`src/rtl/demux_eight_seq_if.sv`:
```
// Bus bundle for the 1-to-8 serial demultiplexer.
// Handshake rule (both directions): a transfer happens on a rising edge where
// valid && ready are both high; valid must not depend on ready, and the
// sender holds its data stable while valid is high and ready is low.
interface demux_eight_seq_if;
  logic       din;
  logic       din_valid;
  logic       din_ready;
  logic       mode;
  logic [2:0] s;
  logic [7:0] result;
  logic       out_valid;
  logic       out_ready;
  logic [2:0] ptr;
  logic       overflow;
  logic       state_dbg;

  modport master (
    output din, din_valid, mode, s, out_ready,
    input  din_ready, result, out_valid, ptr, overflow, state_dbg
  );

  modport slave (
    input  din, din_valid, mode, s, out_ready,
    output din_ready, result, out_valid, ptr, overflow, state_dbg
  );
endinterface

```
`src/rtl/demux_eight_seq.sv`:
```
// Serial-to-parallel demultiplexer: addressed mode writes one lane of the
// result word per accepted bit, auto mode assembles whole words in a shadow
// register and presents them with a FILL/FULL handshake FSM.
module demux_eight_seq #(
  parameter bit LSB_FIRST = 1'b1
) (
  input  logic              clk,
  input  logic              rst,
  demux_eight_seq_if.slave  bus
);

  typedef enum logic {
    ST_FILL = 1'b0,
    ST_FULL = 1'b1
  } state_t;

  state_t     state_q, state_d;
  logic [2:0] ptr_q, ptr_d;
  logic [7:0] shadow_q, shadow_d;
  logic [7:0] result_q, result_d;
  logic       out_valid_q, out_valid_d;
  logic       overflow_q, overflow_d;
  logic       mode_prev_q, mode_prev_d;

  logic       din_ready;
  logic       mode_chg;
  state_t     eff_state;
  logic [2:0] eff_ptr;
  logic [7:0] eff_shadow;
  logic [2:0] lane;
  logic [7:0] shadow_w;
  logic       accept;
  logic       take;
  logic       last_bit;

  // A mode change restarts word assembly in the same cycle, so the bit
  // offered then is handled as if the FSM were already freshly in FILL.
  assign mode_chg   = (bus.mode != mode_prev_q);
  assign eff_state  = mode_chg ? ST_FILL : state_q;
  assign eff_ptr    = mode_chg ? 3'd0 : ptr_q;
  assign eff_shadow = mode_chg ? 8'h00 : shadow_q;
  assign lane       = LSB_FIRST ? eff_ptr : (3'd7 - eff_ptr);
  assign accept     = bus.din_valid && din_ready;
  assign take       = out_valid_q && bus.out_ready;
  assign last_bit   = (eff_ptr == 3'd7);

  // Shadow word with the current bit merged into its auto-mode lane.
  always_comb begin
    shadow_w       = eff_shadow;
    shadow_w[lane] = bus.din;
  end

  // State register plus all datapath flops.
  always_ff @(posedge clk) begin
    if (rst) begin
      state_q     <= ST_FILL;
      ptr_q       <= 3'd0;
      shadow_q    <= 8'h00;
      result_q    <= 8'h00;
      out_valid_q <= 1'b0;
      overflow_q  <= 1'b0;
      mode_prev_q <= bus.mode;
    end else begin
      state_q     <= state_d;
      ptr_q       <= ptr_d;
      shadow_q    <= shadow_d;
      result_q    <= result_d;
      out_valid_q <= out_valid_d;
      overflow_q  <= overflow_d;
      mode_prev_q <= mode_prev_d;
    end
  end

  // Next-state logic of the auto-mode FILL/FULL FSM.
  always_comb begin
    state_d = state_q;
    if (!bus.mode) begin
      state_d = ST_FILL;
    end else begin
      case (eff_state)
        ST_FILL: state_d = (accept && last_bit) ? ST_FULL : ST_FILL;
        ST_FULL: begin
          if (accept && last_bit) state_d = ST_FULL;
          else if (take)          state_d = ST_FILL;
          else                    state_d = ST_FULL;
        end
        default: state_d = ST_FILL;
      endcase
    end
  end

  // Input-side ready: only stalls when a finished word would complete on top
  // of a word the consumer is not taking this cycle.
  always_comb begin
    din_ready = 1'b1;
    if (bus.mode && (eff_state == ST_FULL) && last_bit && !bus.out_ready) begin
      din_ready = 1'b0;
    end
  end

  // Datapath next values: lane writes, pointer, word hand-off, overflow.
  always_comb begin
    ptr_d       = eff_ptr;
    shadow_d    = eff_shadow;
    result_d    = result_q;
    out_valid_d = out_valid_q;
    overflow_d  = overflow_q;
    mode_prev_d = bus.mode;
    if (take) begin
      out_valid_d = 1'b0;
    end
    if (!bus.mode) begin
      if (accept) begin
        result_d[bus.s] = bus.din;
        out_valid_d     = 1'b1;
        if (out_valid_q && !bus.out_ready) begin
          overflow_d = 1'b1;
        end
      end
    end else if (accept) begin
      ptr_d    = eff_ptr + 3'd1;
      shadow_d = shadow_w;
      if (last_bit) begin
        result_d    = shadow_w;
        out_valid_d = 1'b1;
        shadow_d    = 8'h00;
      end
    end
  end

  assign bus.din_ready = din_ready;
  assign bus.result    = result_q;
  assign bus.out_valid = out_valid_q;
  assign bus.ptr       = ptr_q;
  assign bus.overflow  = overflow_q;
  assign bus.state_dbg = state_q;

endmodule

```
`src/flat_wrapper.sv`:
```
// flat-port wrapper written by rule: the top's interface ports become plain ports
module demux_eight_seq_flat 
#(
  parameter bit LSB_FIRST = 1'b1
)
  (clk, rst, bus_din, bus_din_valid, bus_mode, bus_s, bus_out_ready, bus_din_ready, bus_result, bus_out_valid, bus_ptr, bus_overflow, bus_state_dbg);
  demux_eight_seq_if bus_i ();
  input  logic clk;
  input  logic rst;
  input wire logic [$bits(bus_i.din)-1:0] bus_din;
  input wire logic [$bits(bus_i.din_valid)-1:0] bus_din_valid;
  input wire logic [$bits(bus_i.mode)-1:0] bus_mode;
  input wire logic [$bits(bus_i.s)-1:0] bus_s;
  input wire logic [$bits(bus_i.out_ready)-1:0] bus_out_ready;
  output wire logic [$bits(bus_i.din_ready)-1:0] bus_din_ready;
  output wire logic [$bits(bus_i.result)-1:0] bus_result;
  output wire logic [$bits(bus_i.out_valid)-1:0] bus_out_valid;
  output wire logic [$bits(bus_i.ptr)-1:0] bus_ptr;
  output wire logic [$bits(bus_i.overflow)-1:0] bus_overflow;
  output wire logic [$bits(bus_i.state_dbg)-1:0] bus_state_dbg;
  assign bus_i.din = bus_din;
  assign bus_i.din_valid = bus_din_valid;
  assign bus_i.mode = bus_mode;
  assign bus_i.s = bus_s;
  assign bus_i.out_ready = bus_out_ready;
  assign bus_din_ready = bus_i.din_ready;
  assign bus_result = bus_i.result;
  assign bus_out_valid = bus_i.out_valid;
  assign bus_ptr = bus_i.ptr;
  assign bus_overflow = bus_i.overflow;
  assign bus_state_dbg = bus_i.state_dbg;
  demux_eight_seq #(.LSB_FIRST(LSB_FIRST)) u_core (.clk(clk), .rst(rst), .bus(bus_i));
endmodule
```
`config.mk`:
```
export PLATFORM = asap7
export DESIGN_NAME = demux_eight_seq_flat
export DESIGN_NICKNAME = d
export VERILOG_FILES = /design/src/rtl/demux_eight_seq_if.sv /design/src/rtl/demux_eight_seq.sv /design/src/flat_wrapper.sv
export SDC_FILE = /design/constraint.sdc
export NUM_CORES = 1
export LEC_CHECK = 0
export BUFFER_PORTS_ARGS = -buffer_cell BUFx4_ASAP7_75t_R
export CAP_MARGIN = 20
export CELL_PAD_IN_SITES_DETAIL_PLACEMENT = 0
export CELL_PAD_IN_SITES_GLOBAL_PLACEMENT = 1
export CORE_ASPECT_RATIO = 2
export CORE_MARGIN = 2.5
export CORE_UTILIZATION = 44
export CORNER = TC
export CTS_CLUSTER_SIZE = 8
export DETAILED_ROUTE_END_ITERATION = 8
export GPL_ROUTABILITY_DRIVEN = 0
export HOLD_SLACK_MARGIN = 12.0
export PLACE_DENSITY_LB_ADDON = 0.1
export REMOVE_ABC_BUFFERS = 1
export SYNTH_ARGS = -nofsm -noshare
export SYNTH_HDL_FRONTEND = slang
export SYNTH_SLANG_ARGS = --single-unit
```
`constraint.sdc`:
```
# times in ps, capacitances in fF
create_clock -name clk -period 360 [get_ports clk]
set_clock_uncertainty 10 [all_clocks]
set_input_delay 36 -clock clk [delete_from_list [all_inputs] [get_ports clk]]
set_output_delay 36 -clock clk [all_outputs]
set_load 5 [all_outputs]
```
`asap7_excerpts/config.mk`:
```
# From asap7/config.mk (excerpt)
# A value set with ?= is a default, which the design's own settings replace.
export DONT_USE_CELLS          = *x1p*_ASAP7* *xp*_ASAP7*
export DONT_USE_CELLS          += SDF* ICG*
export PLACE_DENSITY ?= 0.60
export MIN_ROUTING_LAYER       ?= M2
export MIN_CLK_ROUTING_LAYER   ?= M4
export MAX_ROUTING_LAYER       ?= M7
```
`asap7_excerpts/tech.lef`:
```
# From asap7/lef/asap7_tech_1x_201209.lef (excerpt)
LAYER M2
  TYPE ROUTING ;
  DIRECTION HORIZONTAL ;
  WIDTH 0.018 ;
  PITCH 0.045 0.036 ;
END M2
LAYER M3
  TYPE ROUTING ;
  DIRECTION VERTICAL ;
  PITCH 0.036 ;
  WIDTH 0.018 ;
END M3
LAYER M4
  TYPE ROUTING ;
  DIRECTION HORIZONTAL ;
  PITCH 0.048 ;
  WIDTH 0.024 ;
END M4
LAYER M5
  TYPE ROUTING ;
  DIRECTION VERTICAL ;
  PITCH 0.048 ;
  WIDTH 0.024 ;
END M5
LAYER M6
  TYPE ROUTING ;
  DIRECTION HORIZONTAL ;
  PITCH 0.064 ;
  WIDTH 0.032 ;
END M6
LAYER M7
  TYPE ROUTING ;
  DIRECTION VERTICAL ;
  PITCH 0.064 ;
  WIDTH 0.032 ;
  TYPE ROUTING ;
  DIRECTION VERTICAL ;
END M7
# From asap7/lef/asap7sc7p5t_28_R_1x_220121a.lef (excerpt)
SITE asap7sc7p5t
  CLASS CORE ;
  SIZE 0.054 BY 0.270 ;
END asap7sc7p5t
```
`asap7_excerpts/setRC.tcl`:
```
# From asap7/setRC.tcl (excerpt)
# kohm/um and fF/um, for estimates until the routed wires are extracted.
set_layer_rc -layer M2 -resistance 4.62311E-02 -capacitance 1.84542E-01
set_layer_rc -layer M3 -resistance 3.63251E-02 -capacitance 1.53955E-01
set_layer_rc -layer M4 -resistance 2.03083E-02 -capacitance 1.89434E-01
set_layer_rc -layer M5 -resistance 1.93005E-02 -capacitance 1.71593E-01
set_layer_rc -layer M6 -resistance 1.18619E-02 -capacitance 1.76146E-01
set_layer_rc -layer M7 -resistance 1.25311E-02 -capacitance 1.47030E-01
set_wire_rc -signal -resistance 3.23151E-02 -capacitance 1.73323E-01
set_wire_rc -clock -resistance 5.13971E-02 -capacitance 1.44549E-01
```
`asap7_excerpts/cells.lib`:
```
/* Excerpt of the cell library that the flow read, with its values unchanged. It holds, for a
   selection of cell families, the type with the most total area after synthesis (run 1). It also
   covers part of the worst setup path after layout (run 1). Some of that path's arcs have their
   delay table, in full. The other tables are samples, cut to their first index points. Units and
   nominal conditions, the same in each file, are given once. Other cells, attributes and tables are
   omitted. */
/* asap7/lib/NLDM/asap7sc7p5t_AO_RVT_TT_nldm_211120.lib.gz */
library (asap7sc7p5t_AO_RVT_TT_nldm_211120) {
  delay_model : table_lookup;
  capacitive_load_unit (1,ff);
  leakage_power_unit : "1pW";
  time_unit : "1ps";
  voltage_unit : "1V";
  input_threshold_pct_fall : 50;
  input_threshold_pct_rise : 50;
  nom_temperature : 25;
  nom_voltage : 0.7;
  output_threshold_pct_fall : 50;
  output_threshold_pct_rise : 50;
  slew_lower_threshold_pct_fall : 10;
  slew_lower_threshold_pct_rise : 10;
  slew_upper_threshold_pct_fall : 90;
  slew_upper_threshold_pct_rise : 90;
  operating_conditions (PVT_0P7V_25C) {
    process : 1;
    temperature : 25;
    voltage : 0.7;
  }
  power_lut_template (power_template_7x7_x1) {
    variable_1 : input_transition_time;
    variable_2 : total_output_net_capacitance;
  }
  cell (AO21x1_ASAP7_75t_R) {
    area : 0.08748;
    leakage_power () {
      value : 121.333;
    }
    pin (Y) {
      direction : output;
      function : "(A1 * A2) + (B)";
      internal_power () {
        related_pin : "B";
        when : "(!A1 * !A2)";
        rise_power (power_template_7x7_x1) {
          index_1 ("5, 10, 20");
          index_2 ("0.72, 1.44, 2.88");
          values ( \
            "0.101072, 0.105126, 0.108445", \
            "0.096912, 0.100737, 0.104178", \
            "0.092836, 0.0960597, 0.100402" \
          );
        }
      }
    }
    pin (A1) {
      direction : input;
      capacitance : 0.556025;
    }
    pin (A2) {
      direction : input;
      capacitance : 0.57002;
    }
    pin (B) {
      direction : input;
      capacitance : 0.570737;
    }
  }
}
/* asap7/lib/NLDM/asap7sc7p5t_INVBUF_RVT_TT_nldm_220122.lib.gz */
library (asap7sc7p5t_INVBUF_RVT_TT_nldm_211120) {
  lu_table_template (delay_template_7x7_x1) {
    variable_1 : input_net_transition;
    variable_2 : total_output_net_capacitance;
  }
  cell (BUFx4_ASAP7_75t_R) {
    area : 0.10206;
    pin (Y) {
      direction : output;
      function : "A";
      timing () {
        related_pin : "A";
        timing_sense : positive_unate;
        timing_type : combinational;
        cell_rise (delay_template_7x7_x1) {
          index_1 ("5, 10, 20, 40, 80, 160, 320");
          index_2 ("2.88, 5.76, 11.52, 23.04, 46.08, 92.16, 184.32");
          values ( \
            "23.7587, 27.5835, 34.109, 46.0553, 69.2477, 115.287, 207.132", \
            "25.4088, 29.4016, 35.8348, 47.7925, 71.0026, 117.017, 208.998", \
            "28.9771, 32.7854, 39.2986, 51.2578, 74.4463, 120.468, 212.361", \
            "35.6106, 39.4194, 45.9622, 57.8366, 80.9503, 126.823, 218.753", \
            "45.6689, 49.6695, 56.3117, 68.2579, 91.2404, 137.248, 229.125", \
            "59.2667, 63.6185, 70.3686, 82.6114, 105.562, 151.419, 242.973", \
            "76.7032, 81.6944, 89.2514, 101.57, 124.54, 170.265, 262.29" \
          );
        }
      }
    }
    pin (A) {
      direction : input;
      capacitance : 0.538751;
    }
  }
  cell (INVx1_ASAP7_75t_R) {
    area : 0.04374;
    leakage_power () {
      value : 51.1588;
    }
    pin (Y) {
      direction : output;
      function : "!A";
    }
    pin (A) {
      direction : input;
      capacitance : 0.619928;
    }
  }
}
/* asap7/lib/NLDM/asap7sc7p5t_OA_RVT_TT_nldm_211120.lib.gz */
library (asap7sc7p5t_OA_RVT_TT_nldm_211120) {
  cell (OA21x2_ASAP7_75t_R) {
    area : 0.10206;
    leakage_power () {
      value : 177.822;
    }
    pin (Y) {
      direction : output;
      function : "(A1 * B) + (A2 * B)";
    }
    pin (A1) {
      direction : input;
      capacitance : 0.554684;
    }
    pin (A2) {
      direction : input;
      capacitance : 0.584891;
    }
    pin (B) {
      direction : input;
      capacitance : 0.572654;
    }
  }
}
/* asap7/lib/NLDM/asap7sc7p5t_SEQ_RVT_TT_nldm_220123.lib */
library (asap7sc7p5t_SEQ_RVT_TT_nldm_220123) {
  power_lut_template (passive_power_template_7x1) {
    variable_1 : input_transition_time;
  }
  cell (DFFHQNx1_ASAP7_75t_R) {
    area : 0.2916;
    leakage_power () {
      value : 229.737;
    }
    pin (QN) {
      direction : output;
      function : "IQN";
    }
    pin (CLK) {
      direction : input;
      capacitance : 0.474736;
      internal_power () {
        when : "(!D * !QN)";
        fall_power (passive_power_template_7x1) {
          index_1 ("5, 10");
          values ( \
            "0.573837, 0.570405" \
          );
        }
      }
    }
    pin (D) {
      direction : input;
      capacitance : 0.558822;
    }
    ff (IQN,IQNN) {
      clocked_on : "CLK";
      next_state : "!D";
    }
  }
}
/* asap7/lib/NLDM/asap7sc7p5t_SIMPLE_RVT_TT_nldm_211120.lib.gz */
library (asap7sc7p5t_SIMPLE_RVT_TT_nldm_211120) {
  lu_table_template (delay_template_7x7_x1) {
    variable_1 : input_net_transition;
    variable_2 : total_output_net_capacitance;
  }
  cell (OR2x4_ASAP7_75t_R) {
    area : 0.11664;
    pin (Y) {
      direction : output;
      function : "(A) + (B)";
      timing () {
        related_pin : "A";
        timing_sense : positive_unate;
        timing_type : combinational;
        cell_rise (delay_template_7x7_x1) {
          index_1 ("5, 10, 20, 40, 80, 160, 320");
          index_2 ("2.88, 5.76, 11.52, 23.04, 46.08, 92.16, 184.32");
          values ( \
            "25.113, 28.9744, 35.5532, 47.5334, 70.6896, 116.686, 208.452", \
            "26.8143, 30.6989, 37.27, 49.2293, 72.3877, 118.449, 210.195", \
            "30.3772, 34.2376, 40.8115, 52.7875, 75.9723, 121.975, 213.746", \
            "37.1359, 40.9674, 47.4955, 59.4827, 82.6617, 128.651, 220.429", \
            "47.8605, 51.9156, 58.5489, 70.5407, 93.7136, 139.684, 231.472", \
            "62.48, 66.9404, 73.805, 85.9085, 109.094, 155.104, 246.755", \
            "82.006, 87.0031, 94.4594, 106.772, 129.784, 175.605, 267.869" \
          );
        }
      }
    }
    pin (A) {
      direction : input;
      capacitance : 0.505422;
    }
    pin (B) {
      direction : input;
      capacitance : 0.519953;
    }
  }
}
```
==> Word-level counts from Yosys, hierarchy flattened <==
Index checks and enable logic that the tools add are counted.
{ "op_classes": {"n_addsub": 1, "magnitude_cmp": 4, "n_eq_ne": 3, "mux": 28, "bitwise": 2, "reduce_logical": 13} }
{ "op_table": {"columns": ["op", "count"], "rows": [
  ["$mux W8", 8],
  ["$bwmux W8", 2],
  ["$mux W1", 12],
  ["$logic_and A1 B1 Y1", 9],
  ["$mux W3", 3],
  ["$lt A3 B4 Y1 const B", 2],
  ["$demux W1 S3", 2],
  ["$ge A3 B1 Y1 const B", 2],
  ["$add A3 B1 Y3 const B", 1],
  ["$eq A3 B3 Y1 const B", 1],
  ["$reduce_and A3 Y1", 1],
  ["$ne A2 B1 Y1 const B", 1],
  ["$not A1 Y1", 2],
  ["$pmux W1 S2", 1],
  ["$reduce_and A2 Y1", 1],
  ["$reduce_or A2 Y1", 1],
  ["$logic_not A1 Y1", 1],
  ["$ne A1 B1 Y1", 1]
]} }
{ "totals": {"ff_bits": 23, "in_bits": 9, "out_inout_bits": 15, "wordCells": 58} }

==> Longest topological paths before layout <==
Gate-level depths: netlist (run 1).
{ "logic_depth": {"depth_word": 10, "depth_mapped": 7, "depth_no_buf": 5} }

==> Worst setup path before layout (run 1) <==
No wires, ideal clock.
{ "synth_path": {"path_type": "flip-flop to flip-flop", "start": "reg u_core.mode_prev_q", "end": "reg u_core.result_q[0], in the netlist u_core.bus.result[0]", "arrival_ps": 233.4, "t_required_ps": 329.8, "setup_slack_ps": 96.5, "path_stages_with_launch": 8, "n_path_buf": 2, "path_cell_list": "DFFHQNx1 > BUFx6f > XOR2x2 > NAND2x2 > OAI21x1 > BUFx6f > AO21x1 > AND3x2"} }
{ "synth_between": {"elab_chain_len": 10, "elab_cells_between_ends": 21, "classes_between": "order compare: 2; eq/ne: 3; mux: 10; reduce/logical: 6"} }
{ "synth_rtl": {"columns": ["element", "line_no", "source"], "rows": [
  ["start, declared", "demux_eight_seq.sv:23", "logic mode_prev_q, mode_prev_d;"],
  ["start signal, assigned", "demux_eight_seq.sv:62", "mode_prev_q <= bus.mode;"],
  ["start signal, assigned", "demux_eight_seq.sv:70", "mode_prev_q <= mode_prev_d;"],
  ["$ne A1 B1 Y1 (*)", "demux_eight_seq.sv:38", "assign mode_chg = (bus.mode != mode_prev_q);"],
  ["$mux W3", "demux_eight_seq.sv:40", "assign eff_ptr = mode_chg ? 3'd0 : ptr_q;"],
  ["$lt A3 B4 Y1 (not written as such) / $ge A3 B1 Y1 (equally long branches)", "demux_eight_seq.sv:50", "shadow_w[lane] = bus.din;"],
  ["$logic_and A1 B1 Y1 (not written as such)", "demux_eight_seq.sv:50", null],
  ["$mux W1 (not written as such)", "demux_eight_seq.sv:50", null],
  ["$demux W1 S3", "demux_eight_seq.sv:50", null],
  ["$bwmux W8", "demux_eight_seq.sv:50", null],
  ["$mux W8", "demux_eight_seq.sv:123", "if (last_bit) begin"],
  ["$mux W8", "demux_eight_seq.sv:120", "end else if (accept) begin"],
  ["$mux W8", "demux_eight_seq.sv:112", "if (!bus.mode) begin"],
  ["end signal, assigned", "demux_eight_seq.sv:67", "result_q <= result_d;"],
  ["end, declared", "demux_eight_seq.sv:20", "logic [7:0] result_q, result_d;"]
]} }
Mark *: on every way between the ends. The rest lies on a longest branch, timed or not. The select of a mux whose other input is x is not followed.
A chain may end at the register's enable or synchronous reset.

==> Worst setup path after layout (run 1) <==
{ "layout_path": {"start": "reg u_core.ptr_q[2], in the netlist u_core.bus.ptr[2]", "end": "out bus_din_ready"} }
{ "layout_between": {"elab_chain_len": 5} }
{ "layout_rtl": {"columns": ["element", "line_no", "source"], "rows": [
  ["start, declared", "demux_eight_seq.sv:18", "logic [2:0] ptr_q, ptr_d;"],
  ["start signal, assigned", "demux_eight_seq.sv:65", "ptr_q <= ptr_d;"],
  ["$mux W3", "demux_eight_seq.sv:40", null],
  ["$eq A3 B3 Y1", "demux_eight_seq.sv:45", "assign last_bit = (eff_ptr == 3'd7);"],
  ["$logic_and A1 B1 Y1 (2 in a row)", "demux_eight_seq.sv:96", "if (bus.mode && (eff_state == ST_FULL) && last_bit && !bus.out_ready) begin"],
  ["$mux W1", "demux_eight_seq.sv:96", null],
  ["end, declared", "flat_wrapper.sv:15", "output wire logic [$bits(bus_i.din_ready)-1:0] bus_din_ready;"]
]} }
Every way passes these cells.

==> The excerpt's cells in the synthesized netlist (run 1) <==
{ "synth_cells_by_type": {"columns": ["cell", "count", "total_area_um2"], "rows": [
  ["DFFHQNx1", 23, 6.707],
  ["AO21x1", 18, 1.575],
  ["INVx1", 28, 1.225],
  ["OA21x2", 11, 1.123],
  ["OR2x4", 1, 0.117],
  ["types not in the excerpt (25)", 102, 10.964],
  ["total", 183, 21.710]
]} }

==> Slew, load and delay along the final worst setup path (run 1) <==
Loads are pin plus wire capacitance. Wire resistance can move a delay away from a plain table lookup.
{ "layout_launch": {"path_type": "flip-flop to output port", "launch_clk_at_ps": 50.3} }
{ "layout_path_arcs": {"columns": ["cell", "pins", "edges", "wire_delay_in_ps", "input_transition_ps", "fanout", "output_load_fF", "cell_delay_ps", "t_out_ps"], "rows": [
  ["DFFHQNx1", "CLK to QN", "rise to rise", 0.0, 43.0, 10, 10.47, 102.6, 152.9],
  ["NOR3x2", "A to Y", "rise to fall", 0.5, 105.2, 3, 4.11, 35.3, 188.7],
  ["NAND2x2", "B to Y", "fall to rise", 0.5, 38.4, 8, 6.60, 31.0, 220.3],
  ["OR2x4", "A to Y", "rise to rise", 0.4, 38.9, 1, 0.73, 33.9, 254.6],
  ["BUFx4", "A to Y", "rise to rise", 0.1, 9.9, 1, 5.27, 28.4, 283.1]
]} }
{ "layout_capture": {"arrival_ps": 283.6, "t_required_ps": 314.0, "setup_slack_ps": 30.4} }

==> metrics, run 1 <==
Setup crit end bus_din_ready; Sw Ratio between 20% and 30%; gate count after technology mapping roughly 180; Synth top area share 30.9%; Critical Path End Type output port; part of the Yosys area used for sequential elements 30.9%; Die Area 149 um2; Worst Setup Start Kind register; final worst-path cycle share 91.6%; f_max just over 3 GHz; Setup WS post-layout 30.4 ps; Total Nets Final 214; critical path launch point u_core.bus.ptr[2]; pre-CTS setup slack 57.7 ps; top_reg_cell synth DFFHQNx1; Root Driver BUFx2; Syn. warnings 1; Hold Fails Final Rpt 0; Die W 9.97 um; IO Pins 24; Worst slew margin 58.5%; Mapped Area 21.7 um2; slowest stage delay, CP 103 ps; P_sw 45.6 uW; Post-synth ARST share 0%; CTS tree built; Reg2Reg Depth 5; drt wl/cell 1.62 um; pin count of the biggest net entering global routing 22; area grow syn2layout 19.7%; Rows 36; Residual DRC 0; Seq pwr share 49.9%; crit-path cells NOR3x2, NAND2x2, OR2x4, BUFx4; CP required around 310 ps; Worst path slowest cell DFFHQNx1; share of cells above drive strength 1 37.3%; gr usage total 3.68%; Leakage 0.0231 uW; post-synth top area cell DFFHQNx1; number of global-route vias before repair about 1,600; final setup violation count 0; RSZ-0062 raised after global routing no; pwr dens 6090 nW/um2; worst-margin pin slew 133 ps; Overflow after GRT 0; DRT iter0 DRCs 55; Crit Path Max Fanout 10; DR pass1 iterations 4; CP Class register to output port; height of the die 14.9 um; input/output buffers 23; R2R setup slack 59 ps; buffers and inverters on the worst path 1; Clock Sinks 23; clock-pin slew on the worst setup and hold paths ~43 ps; fin crit period 330 ps; ANT nets after route 0; Max-Cap Viols 0; Post-CTS Setup Inserts 0; first-pass GRT wire length 730 um; CTS Buffer Depth 2; detailed-route via count 1,625; Max Transition Viols Final 0; worst r2r src u_core.bus.ptr[2]; most area-consuming cells after synthesis DFFHQNx1, AO21x1, INVx1, OA21x2, AND3x1; Logic pwr share 21.6%; Initial Util 45.5%; # diodes 0; Post-DP HPWL 365 um; status finished, final reports clean; clock buffer count from CTS 3; r2r endpoint u_core.bus.result[7]; IR Drop Worst-Case VDD 2.24 mV; internal power 113 uW; worst skew pair latency between 50 and 60 ps; core area between 40 and 50 um2; drt total wl 448 um; H-tree levels 1; Worst Hold Class primary input to register; Levels on crit path 4; DR vias/cell 5.89; final setup TNS 0 ps; Distinct cells, synth 30; CP Data Arrival Time about 280 ps; clock group share of total power 28.5%; average size of a mapped cell 0.119 um2; dominant delay contributor by cell family on the critical path flip-flops; Yosys reg bits 23
==> state kept, by name, indices dropped and copies added (netlist names) <==
signal                flops
u_core.mode_prev_q        1
u_core.shadow_q           8
u_core.bus.ptr            3
u_core.bus.state_dbg      1
u_core.bus.result         8
u_core.bus.out_valid      1
u_core.bus.overflow       1
==> layer usage <==
layer	vias to the layer above	wire (um)	GRT usage [%]
M2	870	153	6.78
M1	674	-	-
M7	-	0	0
M5	0	9	0.898
M6	0	0	0
M3	66	250	8.37
M4	15	35	1.55
==> cell usage after synthesis, drive strengths merged (2+ instances only) <==
library cell	number
AND2	10
AND3	13
AND4	7
AO21	18
AO32	8
AOI21	4
BUF	13
DFFHQN	23
INV	28
NAND2	8
NOR2	11
OA21	11
OA211	7
OA31	3
OAI21	5
OR3	5
OR4	2
==> power by group through the flow <==
stage               registers [uW]  logic [uW]  clock network (uW)
floorplan                     82.8        22.2                   0
global placement              82.6        33.4                   0
detailed placement            82.6        33.5                   0
CTS                           79.1        34.4                45.5
global route                  79.2        35.9                48.0
finish                        79.1        34.2                45.1
==> cell usage in the layout (no fill, tap or decap), types with 2 or more instances in the layout <==
master    netlist  final
AO21x1         18     18
BUFx4           0     23
NOR2x1         11     11
AOI21x1         4      4
OA21x2         11     11
OR3x1           5      5
NAND2x1         7      7
AND3x2          2      2
AND2x2         10     10
AO32x1          8      8
OA31x2          3      3
INVx1          28     28
AND4x1          6      6
BUFx3           3      2
BUFx2           8      8
DFFHQNx1       23     23
OAI21x1         5      5
OA211x2         7      7
AND3x1         11     11
==> stage by stage <==
stage	instances	utilization, %	hold slack [ps]	total power, uW	area (um2)
final	276	54.4	17.7	158	26.0
after global routing	276	54.4	17.2	163	26.0
after CTS	276	54.4	17.1	159	26.0
after detailed placement	267	52.7	49.4	116	25.2
after global placement	267	52.7	49.2	116	25.2
after floorplan	170	-	15.4	105	20.6
==> worst reg2reg max path: cells and delay by family, from the launching register on <==
kind,cells,stage delay (ps)
flops,1,99
simple gates,3,95
compound gates,2,85
==> final cells by class <==
class / instances / area (um2)
inverters: 28 / 1.22
multi-input cells: 119 / 12.6
repair buffers: 30 / 2.89
flip-flops and latches: 23 / 6.71
clock buffers: 4 / 0.423
well taps: 72 / 2.10
fillers: 274 / 21.8
==> what timing repair did <==
action,in CTS,in global routing
gates resized for setup,0,0
endpoints found under the hold margin,5,0
hold buffers,5,0
==> cell families (layout without fill, tap and decap cells) <==
family | count (synthesis) | after routing | synth area share (%)
buffers and inverters | 41 | 62 | 10.9
DFF | 23 | 23 | 30.9
xor gates and xnor gates | 2 | 2 | 1.48
and+or+nand+nor | 58 | 58 | 25.6
AOI/OAI and AO/OA | 59 | 59 | 31.2
==> how the worst min path moves through the flow <==
stage,startpoint,endpoint,cells after the start
2_1_floorplan,bus_mode,u_core.mode_prev_q,0
3_3_place_gp,rst,u_core.bus.ptr[0],2
3_5_place_dp,rst,u_core.bus.ptr[0],2
4_1_cts,rst,u_core.bus.ptr[0],4
5_1_grt,rst,u_core.bus.ptr[0],4
6_report,rst,u_core.bus.ptr[0],4
No activity file was read; power rests on OpenSTA's default activity.
==> run 2, diff against run 1 <==
Settings changed: CORE_UTILIZATION 44 to 48, CTS_BUF_LIST from default to BUFx16f_ASAP7_75t_R.
Clock period 360 ps to 401 ps, I/O delays scaled along.
==> run 2 against run 1 <==
Final cell count down 3.6%; wire length up 4.2%; die area down 4.9%; worst hold slack worse by 0.21 ps; critical path type unchanged; largest power group is now the clock network; highest routed layer unchanged.
==> metrics, run 2 (same netlist as run 1, synthesis figures left out) <==
CP required 351 ps; Hold Path End u_core.mode_prev_q; area grow syn2layout 19.7%; Pwr Total around 180 uW; core area around 43 um2; Worst Setup Start Kind register; first-pass GRT wire length 721 um; Hold WS between 15 and 20 ps; pwr dens 6990 nW/um2; worst skew pair latency ~38 ps; number of global-route vias before repair approximately 1,500; IR Drop Worst-Case VDD 3.20 mV; Leakage 0.0236 uW; Crit Path Max Fanout 10; clock-pin slew on the worst setup and hold paths 12 ps; Post-DP HPWL 368 um; DRT iter0 DRCs 46; Reg2Reg Depth 5; Die Area roughly 140 um2; pin count of the biggest net entering global routing 22; Overflow after GRT 0; commonest non-fill, non-tap cell in the layout INVx1; worst r2r src u_core.bus.ptr[1]; share of cells above drive strength 1 between 30 and 40%; CP Class register to output port; H-tree levels 1; CTS tree built; Logic pwr share 16.3%; Total Nets Final approximately 210; # diodes 0; Util after Layout 60.3%; Initial Util about half; worst hold stages 1; post_cts resized 0; CTS Buffer Depth 2; internal power 136 uW; drt total wl 467 um; r2r endpoint u_core.bus.result[5]; Hold Fails Final Rpt 0; height of the die 14.5 um; input/output buffers 23; R2R setup slack between 90 and 100 ps; Die W 9.76 um; CP Data Arrival Time about 270 ps; ANT nets after route 0; final setup violation count 0; gr usage total 3.91%; final setup TNS 0 ps; DR pass1 iterations 2; Sw Ratio about a quarter; Residual DRC 0; status finished, final reports clean; fillers 248; Root Driver BUFx16f; DR vias/cell between 6 and 7; IO Pins 24; Worst path slowest cell DFFHQNx1; Post-CTS Setup Inserts 0; crit-path cells NOR3x2, NAND2x2, OR2x4, BUFx4; drt wl/cell 1.76 um; Rows 34; Clock Sinks 23; P_sw about 45 uW; fin crit period ~320 ps; clock buffer count from CTS 3; RSZ-0062 raised after global routing no; Max Transition Viols Final 0; final worst-path cycle share 79.5%; clock group share of total power 43.7%; detailed-route via count 1,621; Critical Path End Type output port; most frequent cells in the layout INVx1, BUFx4, DFFHQNx1, AO21x1; Worst slew margin about 57%; Max-Cap Viols 0; slowest stage delay, CP 92 ps; worst-margin pin slew 137 ps; Hold Path Origin bus_mode; f_max 3.14 GHz; Seq pwr share between 40% and 50%; Worst Hold Class primary input to register
run 2: cell count changes in the layout (fill, tap and decap cells not counted):
cell and change:
BUFx10 -1, BUFx16f +3, BUFx2 -7, BUFx3 -2, INVx2 +1
run 2: worst max-delay path: cells and delay by family, from the launching register on:
kind | cells | cell delay, ps
simple gates | 3 | 108
flops | 1 | 92
buf+inv | 1 | 28
run 2: final cells by class:
type                       instances  area [um2]  area share [%]
tap                               68        1.98            7.63
multi-input combinational        119        12.6            48.6
clock buffer                       3       0.962            3.70
timing repair buffer              24        2.42            9.31
inverter                          28        1.22            4.71
clock inverter                     1      0.0583           0.224
sequential                        23        6.71            25.8
run 2: metrics by stage:
stage,cells,setup slack [ps],area [um2]
2_1_floorplan,170,116,20.6
3_3_place_gp,261,99.6,24.9
3_5_place_dp,261,94.4,24.9
4_1_cts,265,82.8,25.9
5_1_grt,266,73.8,26.0
6_report,266,82.3,26.0
run 2: what timing repair did:
item,4_1_cts,5_1_grt
setup endpoints to repair,0,0
endpoints found under the hold margin,0,1
hold buffers,0,1
run 2: worst max-delay path by stage:
stage                       start              endpoint  slack [ps]  depth (start not counted)
6_report        u_core.bus.ptr[1]         bus_din_ready          82                          4
5_1_grt         u_core.bus.ptr[1]         bus_din_ready          74                          4
4_1_cts         u_core.bus.ptr[1]         bus_din_ready          83                          4
3_5_place_dp             bus_mode  u_core.bus.result[7]          94                          6
3_3_place_gp             bus_mode  u_core.bus.result[7]         100                          6
2_1_floorplan  u_core.mode_prev_q  u_core.bus.result[7]         116                          5
run 2: layer usage:
metal | GRT usage [%] | share of wire (%) | wire (um) | vias to the layer above
M1 | - | - | - | 662
M2 | 6.63 | 34 | 157 | 862
M3 | 8.84 | 54 | 254 | 79
M4 | 1.91 | 8.6 | 40 | 18
M5 | 1.41 | 3.0 | 14 | 0
M6 | 0 | 0 | 0 | 0
M7 | 0 | 0 | 0 | -
run 2: power by group through the flow:
| stage | Clock, uW | Combinational [uW] | Sequential, uW |
|---|---|---|---|
| 3_3_place_gp | 0 | 29.3 | 74.5 |
| 6_report | 79.3 | 29.6 | 72.8 |
| 2_1_floorplan | 0 | 19.9 | 74.3 |
| 3_5_place_dp | 0 | 29.5 | 74.5 |
| 5_1_grt | 81.8 | 30.9 | 72.8 |
| 4_1_cts | 79.9 | 29.6 | 72.9 |
==> run 3, diff against run 2 <==
Settings changed: CORE_UTILIZATION 48 to 44.
Clock period 401 ps to 330 ps, I/O delays scaled along.
==> run 3 against run 2 <==
Die area rose by 5.1%; register-to-register slack worse by 45 ps; wire length rose by 0.21%; flip-flop and latch count unchanged; worst setup slack got worse by 39 ps; global-route usage about the same; critical endpoint unchanged; power increased by 22%; critical path depth unchanged; worst hold slack improved by 3.2 ps; largest cell class unchanged.
==> metrics, run 3 (same netlist as run 1, synthesis figures left out) <==
ANT nets after route 0; Reg2Reg Depth 5; Setup WS post-layout 43.5 ps; worst-margin pin slew 111 ps; Die Area about 150 um2; Residual DRC 0; DR vias/cell 5.79; Root Driver BUFx16f; pre-CTS setup slack between 50 and 60 ps; Worst Setup Start Kind register; input/output buffers 23; wl on M2 157 um; f_max roughly 3.5 GHz; clock group share of total power a little over two fifths; Post-CTS Setup Inserts 0; Hold Fails Final Rpt 0; # diodes 0; R2R setup slack between 50 and 60 ps; share of cells above drive strength 1 37.6%; IO Pins 24; worst hold stages 3; number of global-route vias before repair 1,572; core area ~48 um2; final setup TNS 0 ps; Total Nets Final 215; CP Class register to output port; Hold Path Origin rst; M3 Wirelength 262 um; drt total wl 468 um; final setup violation count 0; Util after Layout 56.0%; Sw Ratio between 20% and 30%; Crit Path Max Fanout 6; Post-DP HPWL roughly 390 um; detailed-route via count 1,604; Seq pwr share 39.4%; height of the die 14.9 um; pwr dens about 8300 nW/um2; H-tree levels 1; Overflow after GRT 0; IR Drop Worst-Case VDD 5.26 mV; internal power 167 uW; Leakage 0.0246 uW; area grow syn2layout 23.1%; clock-pin slew on the worst setup and hold paths 11 ps; status finished, final reports clean; commonest non-fill, non-tap cell in the layout INVx1; CTS tree built; P_sw 55.7 uW; DR pass1 iterations 2; Max-Cap Viols 0; most frequent cells in the layout INVx1, BUFx4, DFFHQNx1, AO21x1; Clock Sinks 23; drt wl/cell 1.69 um; RSZ-0062 raised after global routing no; Rows 36; r2r endpoint u_core.bus.result[7]; CP Data Arrival Time 244 ps; CTS Buffer Depth 2; Hold Path End u_core.bus.ptr[0]; DRT iter0 DRCs 38; first-pass GRT wire length between 700 and 800 um; Initial Util a little under half; Logic pwr share 17.2%; gr usage total ~4%; CP required 287 ps; worst skew pair latency 38 ps; fin crit period 287 ps; Worst slew margin about two thirds; Die W 9.97 um; Worst Hold Class primary input to register; final worst-path cycle share about 87%; Critical Path End Type output port; worst r2r src u_core.mode_prev_q; clock buffer count from CTS 3; pin count of the biggest net entering global routing 16; Max Transition Viols Final 0; wire length on M4 35 um
run 3: changes by cell type in the layout (fill, tap and decap cells not counted):
cell	change
BUFx3	+7
run 3: power groups by stage:
stage / logic (uW) / registers (uW) / clock network, uW
finish: 38.4 / 87.6 / 96.6
floorplan: 24.2 / 90.3 / 0
global placement: 38.2 / 89.6 / 0
detailed placement: 38.4 / 89.6 / 0
CTS: 38.6 / 87.6 / 97.1
global route: 40.2 / 87.5 / 100
run 3: routing by layer:
| metal | global-route usage (%) | part of all wire [%] | up-vias |
|---|---|---|---|
| M4 | 1.66 | 7.5 | 15 |
| M5 | 1.21 | 2.6 | 0 |
| M3 | 8.85 | 56 | 62 |
| M6 | 0 | 0 | 0 |
| M1 | - | - | 676 |
| M7 | 0 | 0 | - |
| M2 | 6.94 | 34 | 851 |
run 3: what timing repair did:
action,in CTS,in global routing
resized for setup,0,0
hold endpoints to repair,1,0
hold buffers,1,0
setup endpoints to repair,0,0
run 3: how the worst max path moves through the flow:
stage                        from                   end  cells past startpoint
2_1_floorplan  u_core.mode_prev_q  u_core.bus.result[7]                      5
3_3_place_gp             bus_mode  u_core.bus.result[7]                      6
3_5_place_dp             bus_mode  u_core.bus.result[7]                      6
4_1_cts        u_core.mode_prev_q         bus_din_ready                      4
5_1_grt        u_core.mode_prev_q         bus_din_ready                      4
6_report       u_core.mode_prev_q         bus_din_ready                      4
run 3: final cells by class:
type | count | area (um2)
clock buffer | 3 | 0.962
clock inverter | 1 | 0.0583
fill | 301 | 21.0
inverter | 28 | 1.22
multi-input combinational | 119 | 12.6
sequential | 23 | 6.71
tap | 72 | 2.10
timing repair buffer | 31 | 3.03
run 3: per-stage QoR:
stage                     hold WS (ps)  std cells  instance area, um2  power [uW]
after global routing              21.2        277                26.7         228
after CTS                         20.2        277                26.7         223
after floorplan                   12.4        170                20.6         114
after global placement            45.7        272                25.6         128
final                             20.7        277                26.7         223
after detailed placement          45.7        272                25.6         128
run 3: worst max-delay path, stage by stage, from the launching register on:
cell      delay [ps]
DFFHQNx1          55
BUFx3             31
OR4x2             52
OR2x4             35
BUFx4             31
